Note: the PDK is modified. The flow below ran on ASAP7 with modified .lib files, in which the cells' delays, pin capacitances and power were randomly rescaled. The results are therefore not those of the original ASAP7. The other PDK files (.lef, .gds, wire RC) are unchanged.

**src/rtl/alu_writeback.sv**
```systemverilog
// ALU result consumer: owns accumulator and Z/C flags, a one-stage register-file
// write pipeline with operand forwarding, and an interrupt shadow for accum/Z/C.
module alu_writeback #(
  parameter int unsigned ADDR_W    = 7,
  parameter logic [7:0]  ACCUM_RST = 8'h00
) (
  input  logic              clk,
  input  logic              reset_n,
  input  logic              valid,
  input  logic              stall,
  input  logic [7:0]        result,
  input  logic              accum_write,
  input  logic              reg_write,
  input  logic              z_write,
  input  logic              zout,
  input  logic              c_write,
  input  logic              cout,
  input  logic [ADDR_W-1:0] dest_addr,
  input  logic [ADDR_W-1:0] src_addr,
  input  logic [7:0]        rf_rdata,
  input  logic              irq_save,
  input  logic              irq_restore,
  output logic [7:0]        accum,
  output logic [7:0]        regvalue,
  output logic              cin,
  output logic              z_flag,
  output logic              c_flag,
  output logic              rf_we,
  output logic [ADDR_W-1:0] rf_waddr,
  output logic [7:0]        rf_wdata
);

  logic              cap;
  logic [7:0]        cap_accum;
  logic              cap_z, cap_c;
  logic [7:0]        accum_d, accum_q, sh_accum_d, sh_accum_q;
  logic              z_d, z_q, c_d, c_q;
  logic              sh_z_d, sh_z_q, sh_c_d, sh_c_q;
  logic              rf_we_d, rf_we_q;
  logic [ADDR_W-1:0] rf_waddr_d, rf_waddr_q;
  logic [7:0]        rf_wdata_d, rf_wdata_q;

  always_comb begin
    cap       = valid && !stall;
    cap_accum = (cap && accum_write) ? result : accum_q;
    cap_z     = (cap && z_write) ? zout : z_q;
    cap_c     = (cap && c_write) ? cout : c_q;

    // Restore (alone or as part of a swap) overrides any same-cycle capture.
    if (irq_restore) begin
      accum_d = sh_accum_q;
      z_d     = sh_z_q;
      c_d     = sh_c_q;
    end else begin
      accum_d = cap_accum;
      z_d     = cap_z;
      c_d     = cap_c;
    end

    // Swap saves pre-capture state; a plain save includes this cycle's capture.
    if (irq_save && irq_restore) begin
      sh_accum_d = accum_q;
      sh_z_d     = z_q;
      sh_c_d     = c_q;
    end else if (irq_save) begin
      sh_accum_d = cap_accum;
      sh_z_d     = cap_z;
      sh_c_d     = cap_c;
    end else begin
      sh_accum_d = sh_accum_q;
      sh_z_d     = sh_z_q;
      sh_c_d     = sh_c_q;
    end

    rf_we_d    = cap && reg_write;
    rf_waddr_d = rf_we_d ? dest_addr : rf_waddr_q;
    rf_wdata_d = rf_we_d ? result : rf_wdata_q;
  end

  always_ff @(posedge clk or negedge reset_n) begin
    if (!reset_n) begin
      accum_q    <= ACCUM_RST;
      z_q        <= 1'b0;
      c_q        <= 1'b0;
      sh_accum_q <= ACCUM_RST;
      sh_z_q     <= 1'b0;
      sh_c_q     <= 1'b0;
      rf_we_q    <= 1'b0;
      rf_waddr_q <= '0;
      rf_wdata_q <= '0;
    end else begin
      accum_q    <= accum_d;
      z_q        <= z_d;
      c_q        <= c_d;
      sh_accum_q <= sh_accum_d;
      sh_z_q     <= sh_z_d;
      sh_c_q     <= sh_c_d;
      rf_we_q    <= rf_we_d;
      rf_waddr_q <= rf_waddr_d;
      rf_wdata_q <= rf_wdata_d;
    end
  end

  // The register file commits at the end of the rf_we cycle, so only this stage needs bypassing.
  always_comb begin
    regvalue = (rf_we_q && (rf_waddr_q == src_addr)) ? rf_wdata_q : rf_rdata;
  end

  assign accum    = accum_q;
  assign z_flag   = z_q;
  assign c_flag   = c_q;
  assign cin      = c_q;
  assign rf_we    = rf_we_q;
  assign rf_waddr = rf_waddr_q;
  assign rf_wdata = rf_wdata_q;

endmodule

```
**config.mk**
```make
export PLATFORM = asap7
export DESIGN_NAME = alu_writeback
export DESIGN_NICKNAME = d
export VERILOG_FILES = /design/src/rtl/alu_writeback.sv
export SDC_FILE = /design/constraint.sdc
export NUM_CORES = 1
export LEC_CHECK = 0
export ABC_AREA = 1
export BC_NLDM_LIB_FILES = /design/modified/asap7sc7p5t_AO_RVT_FF_nldm_211120.lib /design/modified/asap7sc7p5t_INVBUF_RVT_FF_nldm_220122.lib /design/modified/asap7sc7p5t_OA_RVT_FF_nldm_211120.lib /design/modified/asap7sc7p5t_SIMPLE_RVT_FF_nldm_211120.lib /design/modified/asap7sc7p5t_SEQ_RVT_FF_nldm_220123.lib
export BUFFER_PORTS_ARGS = -buffer_cell BUFx2_ASAP7_75t_R
export CAP_MARGIN = 5
export CORE_ASPECT_RATIO = 0.5
export CORE_MARGIN = 2
export CORE_UTILIZATION = 55
export CORNER = BC
export DETAILED_ROUTE_END_ITERATION = 10
export PLACE_DENSITY = 0.92
export SLEW_MARGIN = 30
export SYNTH_ARGS = -nofsm -noshare
export SYNTH_HDL_FRONTEND = slang
export SYNTH_SLANG_ARGS = --single-unit
```
**constraint.sdc**
```tcl
# times in ps, capacitances in fF
create_clock -name clk -period 310 [get_ports clk]
set_input_delay 31 -clock clk [delete_from_list [all_inputs] [get_ports clk]]
set_output_delay 31 -clock clk [all_outputs]
set_load 5 [all_outputs]
```
**asap7_excerpts/config.mk**
```make
# From asap7/config.mk (excerpt)
# A value set with ?= is a default, which the design's own settings replace.
export DONT_USE_CELLS          = *x1p*_ASAP7* *xp*_ASAP7*
export DONT_USE_CELLS          += SDF* ICG*
export IO_PLACER_H             ?= M4
export IO_PLACER_V             ?= M5
export PLACE_DENSITY ?= 0.60
export MIN_ROUTING_LAYER       ?= M2
export MIN_CLK_ROUTING_LAYER   ?= M4
export MAX_ROUTING_LAYER       ?= M7
```
**asap7_excerpts/tech.lef**
```lef
# From asap7/lef/asap7_tech_1x_201209.lef (excerpt)
LAYER M2
  TYPE ROUTING ;
  DIRECTION HORIZONTAL ;
  WIDTH 0.018 ;
  PITCH 0.045 0.036 ;
END M2
LAYER M3
  TYPE ROUTING ;
  DIRECTION VERTICAL ;
  PITCH 0.036 ;
  WIDTH 0.018 ;
END M3
LAYER M4
  TYPE ROUTING ;
  DIRECTION HORIZONTAL ;
  PITCH 0.048 ;
  WIDTH 0.024 ;
END M4
LAYER M5
  TYPE ROUTING ;
  DIRECTION VERTICAL ;
  PITCH 0.048 ;
  WIDTH 0.024 ;
END M5
LAYER M6
  TYPE ROUTING ;
  DIRECTION HORIZONTAL ;
  PITCH 0.064 ;
  WIDTH 0.032 ;
END M6
LAYER M7
  TYPE ROUTING ;
  DIRECTION VERTICAL ;
  PITCH 0.064 ;
  WIDTH 0.032 ;
  TYPE ROUTING ;
  DIRECTION VERTICAL ;
END M7
# From asap7/lef/asap7sc7p5t_28_R_1x_220121a.lef (excerpt)
SITE asap7sc7p5t
  CLASS CORE ;
  SIZE 0.054 BY 0.270 ;
END asap7sc7p5t
```
**asap7_excerpts/setRC.tcl**
```tcl
# From asap7/setRC.tcl (excerpt)
# kohm/um and fF/um, for estimates until the routed wires are extracted.
set_layer_rc -layer M2 -resistance 4.62311E-02 -capacitance 1.84542E-01
set_layer_rc -layer M3 -resistance 3.63251E-02 -capacitance 1.53955E-01
set_layer_rc -layer M4 -resistance 2.03083E-02 -capacitance 1.89434E-01
set_layer_rc -layer M5 -resistance 1.93005E-02 -capacitance 1.71593E-01
set_layer_rc -layer M6 -resistance 1.18619E-02 -capacitance 1.76146E-01
set_layer_rc -layer M7 -resistance 1.25311E-02 -capacitance 1.47030E-01
set_wire_rc -signal -resistance 3.23151E-02 -capacitance 1.73323E-01
set_wire_rc -clock -resistance 5.13971E-02 -capacitance 1.44549E-01
```
**asap7_excerpts/modified/cells.lib**
```liberty
/* Modified .lib (not the original ASAP7 values) */
/* Excerpt of the modified library that the flow read. Cells: for some kinds of gate, the type with
   the most total area after synthesis of the first run. Some cells of the worst setup path after
   synthesis of the first run are included. Some of that path's arcs have their delay table, with
   only the index points near the path's slews and loads. Where several tables fit an arc's edges,
   the slowest sets its delay; tables that set no delay on this path are left out. Further tables
   are examples, with their first few index points only. Units and nominal conditions, the same in
   each file, are given once. Everything else is left out. */
/* /design/modified/asap7sc7p5t_AO_RVT_FF_nldm_211120.lib (modified) */
library (asap7sc7p5t_AO_RVT_FF_nldm_211120) {
  delay_model : table_lookup;
  capacitive_load_unit (1,ff);
  leakage_power_unit : "1pW";
  time_unit : "1ps";
  voltage_unit : "1V";
  nom_voltage : 0.77;
  lu_table_template (delay_template_7x7_x1) {
    variable_1 : input_net_transition;
    variable_2 : total_output_net_capacitance;
  }
  cell (AOI21x1_ASAP7_75t_R) {
    area : 0.11664;
    leakage_power () {
      value : 44.4359;
    }
    pin (Y) {
      direction : output;
      function : "(!A1 * !B) + (!A2 * !B)";
      timing () {
        related_pin : "A1";
        timing_sense : negative_unate;
        timing_type : combinational;
        cell_rise (delay_template_7x7_x1) {
          index_1 ("5, 10");
          index_2 ("0.36, 0.72");
          values ( \
            "8.89253, 10.4365", \
            "10.2934, 12.0099" \
          );
        }
      }
    }
    pin (A1) {
      direction : input;
      capacitance : 1.14061;
    }
    pin (A2) {
      direction : input;
      capacitance : 1.00259;
    }
    pin (B) {
      direction : input;
      capacitance : 1.14229;
    }
  }
}
/* /design/modified/asap7sc7p5t_INVBUF_RVT_FF_nldm_220122.lib (modified) */
library (asap7sc7p5t_INVBUF_RVT_FF_nldm_211120) {
  lu_table_template (delay_template_7x7_x1) {
    variable_1 : input_net_transition;
    variable_2 : total_output_net_capacitance;
  }
  cell (BUFx2_ASAP7_75t_R) {
    area : 0.0729;
    leakage_power () {
      value : 34.7914;
    }
    pin (Y) {
      direction : output;
      function : "A";
      timing () {
        related_pin : "A";
        timing_sense : positive_unate;
        timing_type : combinational;
        cell_rise (delay_template_7x7_x1) {
          index_1 ("5, 10");
          index_2 ("1.44, 2.88, 5.76");
          values ( \
            "21.5594, 25.4449, 32.3348", \
            "24.15, 28.0256, 34.9196" \
          );
        }
      }
    }
    pin (A) {
      direction : input;
      capacitance : 0.450093;
    }
  }
  cell (INVx1_ASAP7_75t_R) {
    area : 0.04374;
    leakage_power () {
      value : 27.7238;
    }
    pin (Y) {
      direction : output;
      function : "!A";
      timing () {
        related_pin : "A";
        timing_sense : negative_unate;
        timing_type : combinational;
        cell_rise (delay_template_7x7_x1) {
          index_1 ("5, 10");
          index_2 ("0.72, 1.44");
          values ( \
            "8.80318, 12.1505", \
            "11.3083, 15.0008" \
          );
        }
      }
    }
    pin (A) {
      direction : input;
      capacitance : 0.724739;
    }
  }
}
/* /design/modified/asap7sc7p5t_OA_RVT_FF_nldm_211120.lib (modified) */
library (asap7sc7p5t_OA_RVT_FF_nldm_211120) {
  lu_table_template (delay_template_7x7_x1) {
    variable_1 : input_net_transition;
    variable_2 : total_output_net_capacitance;
  }
  power_lut_template (power_template_7x7_x1) {
    variable_1 : input_transition_time;
    variable_2 : total_output_net_capacitance;
  }
  cell (OAI21x1_ASAP7_75t_R) {
    area : 0.11664;
    leakage_power () {
      value : 52.1975;
    }
    pin (Y) {
      direction : output;
      function : "(!A1 * !A2) + (!B)";
      timing () {
        related_pin : "A1";
        timing_sense : negative_unate;
        timing_type : combinational;
        cell_rise (delay_template_7x7_x1) {
          index_1 ("5, 10, 20");
          index_2 ("0.72, 1.44, 2.88");
          values ( \
            "10.5975, 13.2607, 18.4133", \
            "12.69, 15.3114, 20.4798", \
            "16.1822, 19.4246, 24.9609" \
          );
        }
      }
      internal_power () {
        related_pin : "B";
        when : "(!A1 * A2)";
        rise_power (power_template_7x7_x1) {
          index_1 ("5, 10, 20");
          index_2 ("0.72, 1.44");
          values ( \
            "0.412465, 0.42044", \
            "0.402909, 0.407722", \
            "0.403023, 0.406676" \
          );
        }
      }
    }
    pin (A1) {
      direction : input;
      capacitance : 1.06572;
    }
    pin (A2) {
      direction : input;
      capacitance : 0.927871;
    }
    pin (B) {
      direction : input;
      capacitance : 1.18585;
    }
  }
}
/* /design/modified/asap7sc7p5t_SIMPLE_RVT_FF_nldm_211120.lib (modified) */
library (asap7sc7p5t_SIMPLE_RVT_FF_nldm_250407) {
  lu_table_template (delay_template_7x7) {
    variable_1 : input_net_transition;
    variable_2 : total_output_net_capacitance;
  }
  power_lut_template (power_template_7x7) {
    variable_1 : input_transition_time;
    variable_2 : total_output_net_capacitance;
  }
  cell (NAND2x1_ASAP7_75t_R) {
    area : 0.08748;
    cell_leakage_power : 40.8928;
    leakage_power () {
      value : 40.8928;
    }
    pin (Y) {
      direction : output;
      function : "(!A) + (!B)";
      timing () {
        related_pin : "A";
        timing_sense : negative_unate;
        timing_type : combinational;
        cell_rise (delay_template_7x7) {
          index_1 ("10, 20");
          index_2 ("0.72, 1.44, 2.88");
          values ( \
            "13.9031, 16.8841, 22.6837", \
            "18.1956, 21.7425, 27.7707" \
          );
        }
      }
      timing () {
        related_pin : "B";
        timing_sense : negative_unate;
        timing_type : combinational;
        cell_fall (delay_template_7x7) {
          index_1 ("20, 40");
          index_2 ("1.44, 2.88, 5.76");
          values ( \
            "14.7388, 20.4592, 29.5634", \
            "18.1713, 25.7379, 37.5455" \
          );
        }
      }
    }
    pin (A) {
      direction : input;
      capacitance : 0.809235;
    }
    pin (B) {
      direction : input;
      capacitance : 0.810412;
    }
  }
  cell (NAND3x1_ASAP7_75t_R) {
    area : 0.16038;
    pin (Y) {
      direction : output;
      function : "(!A) + (!B) + (!C)";
      timing () {
        related_pin : "A";
        timing_sense : negative_unate;
        timing_type : combinational;
        cell_rise (delay_template_7x7) {
          index_1 ("40, 80");
          index_2 ("0.72, 1.44, 2.88");
          values ( \
            "21.8686, 26.9988, 35.3423", \
            "29.9536, 36.5764, 47.6437" \
          );
        }
      }
    }
    pin (A) {
      direction : input;
      capacitance : 1.06551;
    }
    pin (B) {
      direction : input;
      capacitance : 1.03647;
    }
    pin (C) {
      direction : input;
      capacitance : 1.00006;
    }
  }
  cell (NOR2x1_ASAP7_75t_R) {
    area : 0.08748;
    cell_leakage_power : 23.8539;
    leakage_power () {
      value : 23.8539;
    }
    pin (Y) {
      direction : output;
      function : "(!A * !B)";
      timing () {
        related_pin : "A";
        timing_sense : negative_unate;
        timing_type : combinational;
        cell_fall (delay_template_7x7) {
          index_1 ("5, 10, 20");
          index_2 ("5.76, 11.52");
          values ( \
            "25.3903, 43.3369", \
            "27.5003, 45.4612", \
            "31.7681, 49.7511" \
          );
        }
      }
      internal_power () {
        related_pin : "B";
        rise_power (power_template_7x7) {
          index_1 ("5, 10, 20");
          index_2 ("0.72, 1.44");
          values ( \
            "0.635227, 0.649907", \
            "0.618905, 0.631079", \
            "0.616021, 0.622198" \
          );
        }
      }
    }
    pin (A) {
      direction : input;
      capacitance : 1.03497;
    }
    pin (B) {
      direction : input;
      capacitance : 1.04898;
    }
  }
  cell (TIEHIx1_ASAP7_75t_R) {
    area : 0.04374;
    cell_leakage_power : 0.33729;
    leakage_power () {
      value : 0.33729;
    }
    pin (H) {
      direction : output;
      function : "1";
    }
  }
  cell (XNOR2x2_ASAP7_75t_R) {
    area : 0.16038;
    cell_leakage_power : 115.774;
    leakage_power () {
      value : 115.774;
    }
    pin (Y) {
      direction : output;
      function : "(A * B) + (!A * !B)";
    }
    pin (A) {
      direction : input;
      capacitance : 0.833325;
    }
    pin (B) {
      direction : input;
      capacitance : 0.781042;
    }
  }
  cell (XOR2x2_ASAP7_75t_R) {
    area : 0.16038;
    pin (Y) {
      direction : output;
      function : "(A * !B) + (!A * B)";
      timing () {
        related_pin : "A";
        timing_sense : positive_unate;
        timing_type : combinational;
        when : "!B";
        cell_fall (delay_template_7x7) {
          index_1 ("10, 20, 40");
          index_2 ("1.44, 2.88");
          values ( \
            "32.8611, 37.0332", \
            "38.0225, 42.1727", \
            "46.7547, 51.0328" \
          );
        }
      }
    }
    pin (A) {
      direction : input;
      capacitance : 0.766786;
    }
    pin (B) {
      direction : input;
      capacitance : 0.83294;
    }
  }
}
/* /design/modified/asap7sc7p5t_SEQ_RVT_FF_nldm_220123.lib (modified) */
library (asap7sc7p5t_SEQ_RVT_FF_nldm_220123) {
  lu_table_template (delay_template_7x7) {
    variable_1 : input_net_transition;
    variable_2 : total_output_net_capacitance;
  }
  power_lut_template (passive_power_template_7x1) {
    variable_1 : input_transition_time;
  }
  cell (DFFASRHQNx1_ASAP7_75t_R) {
    area : 0.37908;
    leakage_power () {
      value : 125.843;
    }
    pin (QN) {
      direction : output;
      function : "IQN";
      timing () {
        related_pin : "CLK";
        timing_sense : non_unate;
        timing_type : rising_edge;
        cell_fall (delay_template_7x7) {
          index_1 ("5, 10");
          index_2 ("1.44, 2.88, 5.76, 11.52");
          values ( \
            "46.5068, 53.7701, 64.8484, 82.7146", \
            "48.2746, 55.5387, 66.6136, 84.4791" \
          );
        }
      }
    }
    pin (CLK) {
      direction : input;
      capacitance : 0.437742;
      internal_power () {
        when : "(!D * !RESETN * !SETN * !QN)";
        rise_power (passive_power_template_7x1) {
          index_1 ("5, 10, 20");
          values ( \
            "0.264255, 0.260431, 0.256728" \
          );
        }
      }
    }
    pin (D) {
      direction : input;
      capacitance : 0.542383;
    }
    pin (RESETN) {
      direction : input;
      capacitance : 0.698531;
    }
    pin (SETN) {
      direction : input;
      capacitance : 1.01308;
    }
    ff (IQN,IQNN) {
      clear : "!SETN";
      clocked_on : "CLK";
      next_state : "!D";
      preset : "!RESETN";
    }
  }
}
```
The following results are with the modified .lib, not the original.
# ---- Word-level counts from Yosys, hierarchy flattened
# Cells that the tools add are included.
dict set report op_classes {
  n_eq_ne 1
  n_mux 13
  reduce_logical 9
}
# cell count
set op_table {}
lappend op_table {{$mux W8} 5}
lappend op_table {{$mux W1} 8}
lappend op_table {{$eq A7 B7 Y1} 1}
lappend op_table {{$logic_and A1 B1 Y1} 7}
lappend op_table {{$reduce_bool A2 Y1} 1}
lappend op_table {{$logic_not A1 Y1} 1}
dict set report totals {
  output_inout_bits 35
  input_bits 42
  elab_cells 32
  reg_bits 36
}

# ---- Depth between registers and ports, before layout
# Gate-level depths: netlist of the first run.
dict set report depth {
  depth_word 6
  depth_mapped 7
  mapped_depth_nobuf 6
}

# ---- Worst setup path after synthesis of the first run
# OpenSTA, ideal clock, no wires.
dict set report synth_path {
  path_kind {reg2out}
  from {register rf_waddr_q[3] (netlist: rf_waddr[3])}
  to {output regvalue[0]}
  setup_slack_ps 67.1
  path_buffers 0
  t_required_ps 279.0
  arrival_ps 211.9
  stages_incl_launch_ff 6
  cell_sequence {DFFASRHQNx1 -> XOR2x2 -> NAND2x1 -> NOR2x1 -> NAND3x1 -> NAND2x1}
}
dict set report synth_via {
  elab_chain_cells 3
}
# element line
set synth_rtl {}
lappend synth_rtl {{from (decl)} 40} ;# logic [ADDR_W-1:0] rf_waddr_d, rf_waddr_q;
lappend synth_rtl {{from (signal assigned)} 99} ;# rf_waddr_q <= rf_waddr_d;
lappend synth_rtl {{$eq A7 B7 Y1} 106} ;# regvalue = (rf_we_q && (rf_waddr_q == src_addr)) ? rf_wdata_q : rf_rdata;
lappend synth_rtl {{$logic_and A1 B1 Y1} 106}
lappend synth_rtl {{$mux W8} 106}
lappend synth_rtl {{to (decl)} 24} ;# output logic [7:0] regvalue,
# Every way passes these cells.

# ---- Final worst setup path of the first run
dict set report layout_path {
  from {register rf_waddr_q[2] (netlist: rf_waddr[2])}
  to {output regvalue[2]}
}
# Same word-level chain as after synthesis.

# ---- The excerpt's cells in the synthesized netlist of the first run
# cell count total_area_um2
set synth_cells_by_type {}
lappend synth_cells_by_type {DFFASRHQNx1 36 13.647}
lappend synth_cells_by_type {OAI21x1 29 3.383}
lappend synth_cells_by_type {NOR2x1 31 2.712}
lappend synth_cells_by_type {AOI21x1 21 2.449}
lappend synth_cells_by_type {INVx1 38 1.662}
lappend synth_cells_by_type {NAND2x1 15 1.312}
lappend synth_cells_by_type {NAND3x1 8 1.283}
lappend synth_cells_by_type {XNOR2x2 6 0.962}
lappend synth_cells_by_type {XOR2x2 6 0.962}
lappend synth_cells_by_type {BUFx2 5 0.364}
lappend synth_cells_by_type {TIEHIx1 1 0.044}
lappend synth_cells_by_type {{types not in the excerpt (9)} 37 4.082}
lappend synth_cells_by_type {{all cells} 233 32.863}

# ---- Slew, load and delay along the worst setup path after synthesis of the first run
# OpenSTA, ideal clock, no wires.
dict set report synth_launch {
  path_kind {reg2out}
  launch_clk_at_ps 0.0
}
# cell arc edge_in_out input_transition_ps fanout output_load_fF arc_delay_ps
set synth_path_arcs {}
lappend synth_path_arcs {DFFASRHQNx1 {CLK -> QN} {rise -> fall} 0.0 4 3.36 53.8}
lappend synth_path_arcs {XOR2x2 {A -> Y} {fall -> fall} 33.5 1 0.78 42.0}
lappend synth_path_arcs {NAND2x1 {A -> Y} {fall -> rise} 12.1 1 1.00 16.0}
lappend synth_path_arcs {NOR2x1 {A -> Y} {rise -> fall} 18.2 8 8.52 39.6}
lappend synth_path_arcs {NAND3x1 {A -> Y} {fall -> rise} 62.7 1 0.81 27.2}
lappend synth_path_arcs {NAND2x1 {B -> Y} {rise -> fall} 36.6 1 5.00 33.2}
dict set report synth_path_end {
  arrival_ps 211.9
  t_required_ps 279.0
  setup_slack_ps 67.1
}

The following results are with the modified .lib, not the original.
==> results of run 1 <==
## power by group through the flow
stage	Clock [uW]	Sequential [uW]	Combinational [uW]
global placement	0	174	191
global route	97.7	171	233
finish	91.6	169	223
detailed placement	0	175	195
CTS	93.0	168	223
floorplan	0	170	153
## per-stage QoR
step	utilization	worst slack [ps]	total power, uW	cell area [um2]	cells
final	0.7845	-14.06	483.3	43.68	409
after global routing	0.7845	-25.88	501.0	43.68	409
after CTS	0.7832	-14.48	484.1	43.61	408
after detailed placement	0.7117	32.71	369.6	39.63	371
after global placement	0.7117	36.48	364.6	39.63	371
after floorplan	-	67.10	323.1	34.39	268
## flip-flops by register name, indices dropped and copies added, names as in the netlist
| register | flops |
|---|---|
| accum | 8 |
| rf_wdata | 8 |
| sh_accum_q | 8 |
| rf_waddr | 7 |
| c_flag | 1 |
| rf_we | 1 |
| sh_c_q | 1 |
| sh_z_q | 1 |
| z_flag | 1 |
## cells in the mapped netlist (all sizes together)
cell type and count:
XOR2 6, INV 40, NAND3 8, NOR2 33
TIEHI 1, XNOR2 6, BUF 11, AO21 15
AOI21 21, OAI21 29, DFFASRHQN 36, OA21 10
NAND2 17
## layout by cell type (no fill, tap or decap), drive strengths merged
| master | n |
|---|---|
| TIEHI | 36 |
| OAI21 | 29 |
| INV | 43 |
| NOR2 | 33 |
| NAND3 | 8 |
| XNOR2 | 6 |
| XOR2 | 6 |
| AO21 | 15 |
| BUF | 111 |
| DFFASRHQN | 36 |
| OA21 | 10 |
| NAND2 | 17 |
| AOI21 | 21 |
## logic make-up after synthesis
group,share of synthesized area
other cells,0.001331
flops,0.4153
buf+inv,0.09716
compound gates,0.2484
xor+xnor,0.05856
simple gates,0.1792
## metal layers
metal / vias to the layer above / GRT usage / share of wire
M1: 967 / - / -
M2: 1305 / 0.1326 / 0.32
M3: 172 / 0.1365 / 0.49
M4: 64 / 0.02164 / 0.091
M5: 0 / 0.04302 / 0.099
M6: 0 / 0 / 0
M7: - / 0 / 0
## cell type report
class | instances | area (um2)
tie cells | 36 | 1.575
clock inverters | 3 | 0.2041
inverters | 40 | 1.779
multi-input cells | 145 | 16.33
well taps | 38 | 1.108
flip-flops and latches | 36 | 13.65
repair buffers | 106 | 8.529
fillers | 273 | 12.00
clock buffers | 5 | 0.5103
## what timing repair did
item / CTS / global route
cloned: 0 / 0
resized for setup: 22 / 0
hold endpoints to repair: 71 / 1
setup buffers: 11 / 0
hold buffers: 18 / 1
pin swaps: 10 / 4
setup endpoints to repair: 8 / 8
## worst max-delay path, cell delays in order (launching register included)
cell and delay [ps]:
DFFASRHQNx1 59, XOR2x2 40, NAND2x2 18, NOR2x2 28
NAND3x1 33, NAND2x1 15, BUFx6f 29
## how the worst min path moves through the flow
| stage | from | depth (start not counted) | end | slack (ps) |
|---|---|---|---|---|
| after floorplan | reset_n | 0 | accum[0] | 12 |
| after global placement | sh_accum_q[6] | 1 | accum[6] | 45 |
| after detailed placement | sh_accum_q[5] | 1 | accum[5] | 45 |
| after CTS | z_write | 4 | z_flag | 0.2 |
| after global routing | c_write | 4 | c_flag | 0.002 |
| final | c_write | 4 | c_flag | 2 |
==> impl_results.md, run 1 <==
- CTS root buf: BUFx4
- Leak: 0.01166 uW
- First-pass DRT Iterations: 3
- Die width: 14.93 um
- Sequential area share after synthesis: 0.4153
- Clock power frac: 0.190
- Fraction of layout cells with a size suffix above 1: 0.3989
- Vias per cell: 6.132
- Worst Hold Class: input pin to flip-flop
- Critical path origin: rf_waddr[2]
- Critical Path AT: 293 ps
- Worst flop-to-flop path endpoint: rf_waddr[0]
- Part of the power in registers: 0.349
- Status: finished, violations left
- Pins Over Slew Limit: 0
- CP Capture Type: primary output
- Drt wl/cell: 1.902 um
- Drt total wl: 778 um
- Synth-to-layout area growth: 32.92%
- Count of final hold-check violations: 0
- Syn. warnings: 1
- Fin Setup TNS: -96.95 ps
- Cell Area, Synth: 32.86 um2
- PortBufs: 76
- Crit path time final: 324.1 ps
- Crit Path Category: flip-flop to primary output
- Skew-Pair Late Insertion Delay: 70 ps
- Net count, final: 412
- Dpl hpwl: 593.7 um
- DRT iter0 DRCs: 94
- Largest net degree at the start of global routing: 37
- DRC errors left: 0
- Final worst slack: -14.06 ps
- Post-Syn Instances: 233
- RSZ-0062 raised after global routing: true
- Antenna-violating nets left: 0
- Slew @ Worst Pin: 195.9 ps
- Level count of the clock H-tree: 2
- IR drop worst, VDD: 5.121 mV
- Clk_skew: 3.180 ps
- Core area: 55.68 um2
- Sw Ratio: 0.4368
- First-pass GRT wire length: 1.238 mm
- Reg2Reg Depth: 4
- M2 wire length: 246 um
- Row cnt: 19
- Synth area leaders: DFFASRHQNx1, OAI21x1, NOR2x1
- Area leader, netlist: DFFASRHQNx1
- Gr ovfl total: 0
- Psw: 211.1 uW
- Setup crit start kind: flip-flop
- Max-cap viol count: 0
- RePlAce Congestion: 0.5203
- Synth top area share: 0.4153
- M4 wire len: 71 um
- Vias: 2508
- Clock buffer depth: 2
- Rel. slew slack: 0.3877
- Starting density of the core: 0.5902
- Setup violations, final: 8
- M3 wire length: 383 um
- Clk slew on worst S/H paths: 27 ps
- RR Startpoint: rf_waddr[0]
- Failing checks: negative setup slack
- Avg Inst Size Synth: 0.1410 um2
- FF-to-FF setup slack: 145 ps
- Crit path max fanout: 8
- Cts bufs inserted: 5
- CTS tree: built
- CTS sink count: 36
- Combinational power share: 0.461
- Netlist cell types: 20
- Vias in the first global route: 2518
- Final worst path period share: 1.045
- Max Fclk: 3.086 GHz
- DIE AREA: 141.3 um2
- Overall global routing resource usage: 0.06801
- Antenna Cells: 0
- CP endpoint: regvalue[2]
- WHS: 2.311 ps
- Ports: 77
- FF+latch count, synth: 36
- Critical Path RT: 279 ps
- Power Internal: 272.2 uW
- Pwr dens: 11060 mW/mm2
- Die Span Y: 9.466 um
No activity file was read; power rests on OpenSTA's default activity.
==> inputs of run 2 (changes only) <==
Settings changed: ABC_AREA 1 to not set, MAX_ROUTING_LAYER set to M5, PLACE_DENSITY 0.92 to 0.93, SLEW_MARGIN 30 to not set.
The following results are with the modified .lib, not the original.
==> run 2 against run 1 <==
Effect of this change: the flow still finishes with violations (negative setup slack); die area is 6.4% lower; clock power is 14% lower; wire length grew 2.4%; critical path depth is 1 lower; non-clock buffer count fell by 19; largest cell class is now flip-flops and latches; sequential share of layout area up 3.7 points; global-route usage increased by 2.4 points; power is 12% lower; combinational power down 14%; final cell count fell by 8.8%; first-iteration DRC count decreased by 1.1%; setup slack worse by 29 ps.
==> impl_results.md, run 2 <==
- Status: finished, violations left
- Failing checks: negative setup slack
- Level count of the clock H-tree: 2
- DRT iter0 DRCs: 93
- Setup crit start kind: flip-flop
- Pwr dens: 10870 mW/mm2
- RePlAce Congestion: 0.5787
- Drt total wl: 797 um
- Synth area leaders: DFFASRHQNx1, AO21x1, OA211x2
- M3 Usage GRT: 0.1340
- CP Capture Type: primary output
- Final core utilization: 0.7789
- Cts bufs inserted: 5
- XOR/XNOR Fraction of Synth Area: 0.03784
- First-pass GRT wire length: 1.223 mm
- Syn. warnings: 1
- Cell Area, Synth: 29.67 um2
- Crit path max fanout: 4
- Worst Hold Class: input pin to flip-flop
- Pins Over Slew Limit: 0
- Starting density of the core: 0.5919
- Clk_skew: 5.051 ps
- Tot Pwr: 424.3 uW
- Critical Path RT: 279 ps
- Fraction of layout cells with a size suffix above 1: 0.4718
- Most common cell after layout, fill and taps aside: BUFx2
- CTS root buf: BUFx2
- Net count, final: 379
- FF+latch count, synth: 36
- Core area: 50.13 um2
- CTS sink count: 36
- Critical Path AT: 322 ps
- Pre-CTS setup slack: 0.7004 ps
- Final worst slack: -43.16 ps
- Netlist cell types: 22
- Inst Count DP: 355
- Vias: 2585
- Sequential area share after synthesis: 0.4600
- Setup violations, final: 8
- Ys flop type: DFFASRHQNx1
- Largest family of logic cells by synthesized area: compound AO/OA/AOI/OAI gates
- Slew @ Worst Pin: 170.3 ps
- Crit path time final: 353.2 ps
- Die Span Y: 9.194 um
- Gr ovfl total: 0
- PortBufs: 76
- Cell Area, Placed: 36.86 um2
- Die width: 14.39 um
- Clk slew on worst S/H paths: 36 ps
- GRT Max-Usage Layer: M2
- Compound-cell area share of the yosys netlist: 0.2403
- Max-cap viol count: 0
- M4 Track Usage GR: 0.02523
- Vias in the first global route: 2380
- Rel. slew slack: 0.4678
- Simple-Gate Fraction of Synth Area: 0.1553
- Antenna Cells: 0
- Count of final hold-check violations: 0
- DIE AREA: 132.3 um2
- Final worst path period share: 1.139
- Final Cell Area: 39.05 um2
- Overall global routing resource usage: 0.09236
- Fraction of the mapped netlist area in adder cells: 0
- Post-Syn Instances: 220
- Synth top area share: 0.4600
- Row cnt: 18
- Most numerous cell in the Yosys netlist: INVx1
- Drt wl/cell: 2.137 um
- DRC errors left: 0
- Ports: 77
- RSZ-0062 raised after global routing: true
- First-pass DRT Iterations: 4
- Most frequent cells in the layout: BUFx2, INVx1, DFFASRHQNx1, TIEHIx1, AO21x1
- Clock buffer depth: 2
- Area leader, netlist: DFFASRHQNx1
- Async set or reset register ratio after synthesis: 1.000
- Commonest cells in the netlist: INVx1, DFFASRHQNx1, AO21x1
- CTS tree: built
- Dpl hpwl: 590.5 um
- Vias per cell: 6.930
- Routing usage on M2: 0.1517
- Max Fclk: 2.832 GHz
- Crit Path Category: flip-flop to primary output
- Leak: 0.01103 uW
- IR drop worst, VDD: 4.416 mV
- Non-filler instance count after layout: 373
- Largest net degree at the start of global routing: 37
- Avg Inst Size Synth: 0.1349 um2
- Synth-to-layout area growth: 31.60%
- Skew-Pair Late Insertion Delay: 62 ps
- Antenna-violating nets left: 0
-- run 2: changes by cell type after synthesis, moves of 12 or more --
cell,previous run,this run
OA211x2,0,19
AND2x2,0,13
OR4x1,0,12
NAND2x1,15,3
NOR2x1,31,0
OAI21x1,29,0
AO21x1,15,30
AOI21x1,21,3
-- run 2: worst max-delay path: stages (launching register included) --
cell and delay, ps:
DFFASRHQNx1 56, XNOR2x2 46, OR4x2 71, OA21x2 34, AO21x1 26, BUFx6f 27
-- run 2: what timing repair did --
action                                 CTS  global route
endpoints found under the hold margin    1             2
hold buffers                             1             1
pin swaps                               17            10
resized for setup                       18             1
cloned                                   2             0
setup buffers                            4             3
setup endpoints to repair                8             8
-- run 2: cells by family after synthesis --
family                 after synthesis
buffers and inverters               59
AO/OA/AOI/OAI                       71
XOR/XNOR                             7
AND/OR/NAND/NOR                     46
other                                1
flip-flops                          36
-- run 2: path summary, 6_finish.rpt --
kind | startpoint | end | slack (ps) | cells past startpoint
min in group asynchronous | reset_n | accum[0] | 19 | 2
worst min register to register | sh_accum_q[0] | sh_accum_q[0] | 49 | 1
worst max-delay path | rf_waddr[6] | regvalue[7] | -43 | 5
worst min-delay path | dest_addr[2] | rf_waddr[2] | 9 | 3
max in group asynchronous | reset_n | accum[4] | 255 | 2
worst max register to register | rf_waddr[3] | rf_waddr[3] | 158 | 4
-- run 2: stage by stage --
step / hold slack, ps / setup TNS, ps
finish: 9.224 / -328.9
global route: 5.550 / -407.5
CTS: 2.839 / -332.7
detailed placement: 49.61 / 0
global placement: 49.01 / 0
floorplan: 11.56 / 0
-- run 2: metal layers --
layer / vias to the layer above / routed length, um
M1: 956 / -
M2: 1332 / 258
M3: 247 / 372
M4: 50 / 102
M5: 0 / 63
M6: 0 / 0
M7: - / 0
-- run 2: where the power goes --
| part | switching [uW] | leakage [uW] | internal [uW] |
|---|---|---|---|
| Clock | 49.0 | 0.000157 | 29.6 |
| Combinational | 110 | 0.00816 | 80.3 |
| Sequential | 12.9 | 0.00271 | 142 |
| Total | 172 | 0.0110 | 252 |
-- run 2: cell type report --
class | instances | area (um2)
fill | 261 | 11.08
clock buffer | 7 | 0.5978
tap | 36 | 1.050
tie | 36 | 1.575
inverter | 45 | 2.012
timing repair buffer | 87 | 7.057
multi-input combinational | 126 | 13.11
sequential | 36 | 13.65
==> inputs of run 3 (changes only) <==
Settings changed: ABC_CLOCK_PERIOD_IN_PS set to 310, CTS_BUF_LIST set to BUFx4_ASAP7_75t_R BUFx8_ASAP7_75t_R BUFx16f_ASAP7_75t_R, REMOVE_ABC_BUFFERS set to 1.
The following results are with the modified .lib, not the original.
==> run 3 against run 2 <==
Effect of this change: the flow still finishes with violations (negative setup slack); global-route usage is 0.15 points higher; maximum frequency is 2.2% lower; sequential cell count did not move; wire length grew 1.3%; combinational power about the same; setup slack lost 8.0 ps; register-to-register slack improved by 12 ps; die area stayed put.
==> impl_results.md, run 3 (same netlist as run 2, synthesis figures left out) <==
- Inst Count DP: 356
- Reg2Reg Depth: 3
- First-pass GRT wire length: 1.239 mm
- Critical path origin: rf_waddr[4]
- Row cnt: 18
- DRC errors left: 0
- Overall global routing resource usage: 0.09383
- RSZ-0062 raised after global routing: true
- Setup violations, final: 8
- Gr ovfl total: 0
- Drt wl/cell: 2.169 um
- Final worst path period share: 1.165
- Fraction of layout cells with a size suffix above 1: 0.4673
- Level count of the clock H-tree: 2
- First-pass DRT Iterations: 4
- Vias: 2619
- RePlAce Congestion: 0.5683
- Vias in the first global route: 2316
- Dpl hpwl: 599.7 um
- DRT iter0 DRCs: 59
- Worst flop-to-flop path endpoint: sh_c_q
- FF-to-FF setup slack: 170 ps
- Antenna Cells: 0
- Antenna-violating nets left: 0
- Clk slew on worst S/H paths: 24 ps
- PortBufs: 76
- Count of final hold-check violations: 0
- Net count, final: 378
- Rel. slew slack: 0.4741
- Crit Path Category: flip-flop to primary output
- Non-filler instance count after layout: 372
- Setup crit start kind: flip-flop
- Crit path max fanout: 8
- Clock buffer depth: 2
- Pins Over Slew Limit: 0
- Pwr dens: 11070 mW/mm2
- Starting density of the core: 0.5919
- Critical Path AT: 330 ps
- Die Span Y: 9.194 um
- Drt total wl: 807 um
- Ports: 77
- Status: finished, violations left
- Tot Pwr: 431.8 uW
- Skew-Pair Late Insertion Delay: 69 ps
- M4 wire len: 115 um
- Final worst slack: -51.19 ps
- Worst hold stages: 3
- Worst Hold Class: input pin to flip-flop
- Slew @ Worst Pin: 168.3 ps
- CTS sink count: 36
- Clk_skew: 2.724 ps
- Largest net degree at the start of global routing: 37
- Filler cells: 253
- Max Fclk: 2.769 GHz
- Cts bufs inserted: 5
- CP endpoint: regvalue[6]
- CP Capture Type: primary output
- Critical Path RT: 279 ps
- Die width: 14.39 um
- Most common cell after layout, fill and taps aside: BUFx2
- Hold Startpoint: dest_addr[2]
- Core area: 50.13 um2
- M2 wire length: 257 um
- CTS root buf: BUFx4
- RR Startpoint: c_flag
- CTS tree: built
- Vias per cell: 7.040
- Synth-to-layout area growth: 31.50%
- Most frequent cells in the layout: BUFx2, INVx1, DFFASRHQNx1, TIEHIx1, AO21x1
- Failing checks: negative setup slack
- Leak: 0.01102 uW
- IR drop worst, VDD: 5.521 mV
- DIE AREA: 132.3 um2
- Crit path time final: 361.2 ps
- Max-cap viol count: 0
- M3 wire length: 371 um
==> run 3: cell count changes in the layout (fill, tap and decap cells not counted) <==
| cell | previous run | this run |
|---|---|---|
| BUFx4 | 0 | 6 |
| BUFx2 | 75 | 70 |
| BUFx4f | 2 | 0 |
| BUFx3 | 9 | 8 |
| INVx2 | 1 | 2 |
| OR4x1 | 11 | 12 |
| OR4x2 | 3 | 2 |
==> run 3: through the flow <==
step           worst slack [ps]  area, um2  TNS (ps)  utilization  hold slack, ps
2_1_floorplan             30.15      30.09         0            -           11.56
3_3_place_gp              4.250      36.95         0       0.7371           49.18
3_5_place_dp             -2.096      36.95    -8.358       0.7371           49.47
4_1_cts                  -49.90      38.93    -368.4       0.7766           4.002
5_1_grt                  -57.81      39.02    -440.7       0.7784           2.863
6_report                 -51.19      39.02    -388.7       0.7784           4.711
==> run 3: how the worst min path moves through the flow <==
stage,endpoint,slack (ps)
2_1_floorplan,accum[0],12
3_3_place_gp,sh_accum_q[0],49
3_5_place_dp,sh_accum_q[0],49
4_1_cts,z_flag,4
5_1_grt,z_flag,3
6_report,rf_waddr[2],5
==> run 3: report_power, final <==
part / internal [uW] / total (uW) / switching (uW)
clock network: 37.8 / 88.1 / 50.3
registers: 142 / 155 / 13.1
logic: 78.9 / 189 / 110
total: 259 / 432 / 173
==> run 3: critical path, cell delays in order (launching register included) <==
cell and delay (ps):
DFFASRHQNx1 53, XNOR2x2 46, OR4x2 73, NOR2x2 29, AO21x1 30, BUFx6f 27
==> run 3: what timing repair did <==
item / CTS / global route
endpoints found under the setup margin: 8 / 8
cloned: 2 / 0
hold buffers: 2 / 0
endpoints found under the hold margin: 9 / 0
pin swaps: 16 / 7
setup buffers: 4 / 1
gates resized for setup: 18 / 0
==> run 3: area by class of cell <==
cell class                 instances  area (um2)  area share
sequential                        36       13.65      0.3498
tap                               36       1.050     0.02691
clock inverter                     1     0.05832    0.001495
clock buffer                       6      0.6124     0.01570
inverter                          45       2.012     0.05157
timing repair buffer              86       6.969      0.1786
multi-input combinational        126       13.09      0.3356
tie                               36       1.575     0.04036
==> run 3: metal layers <==
metal,track usage,share of wire,vias up
M4,0.02406,0.14,51
M5,0.03630,0.077,0
M6,-,0,0
M7,-,0,-
M3,0.1381,0.46,267
M2,0.1546,0.32,1347
M1,-,-,954
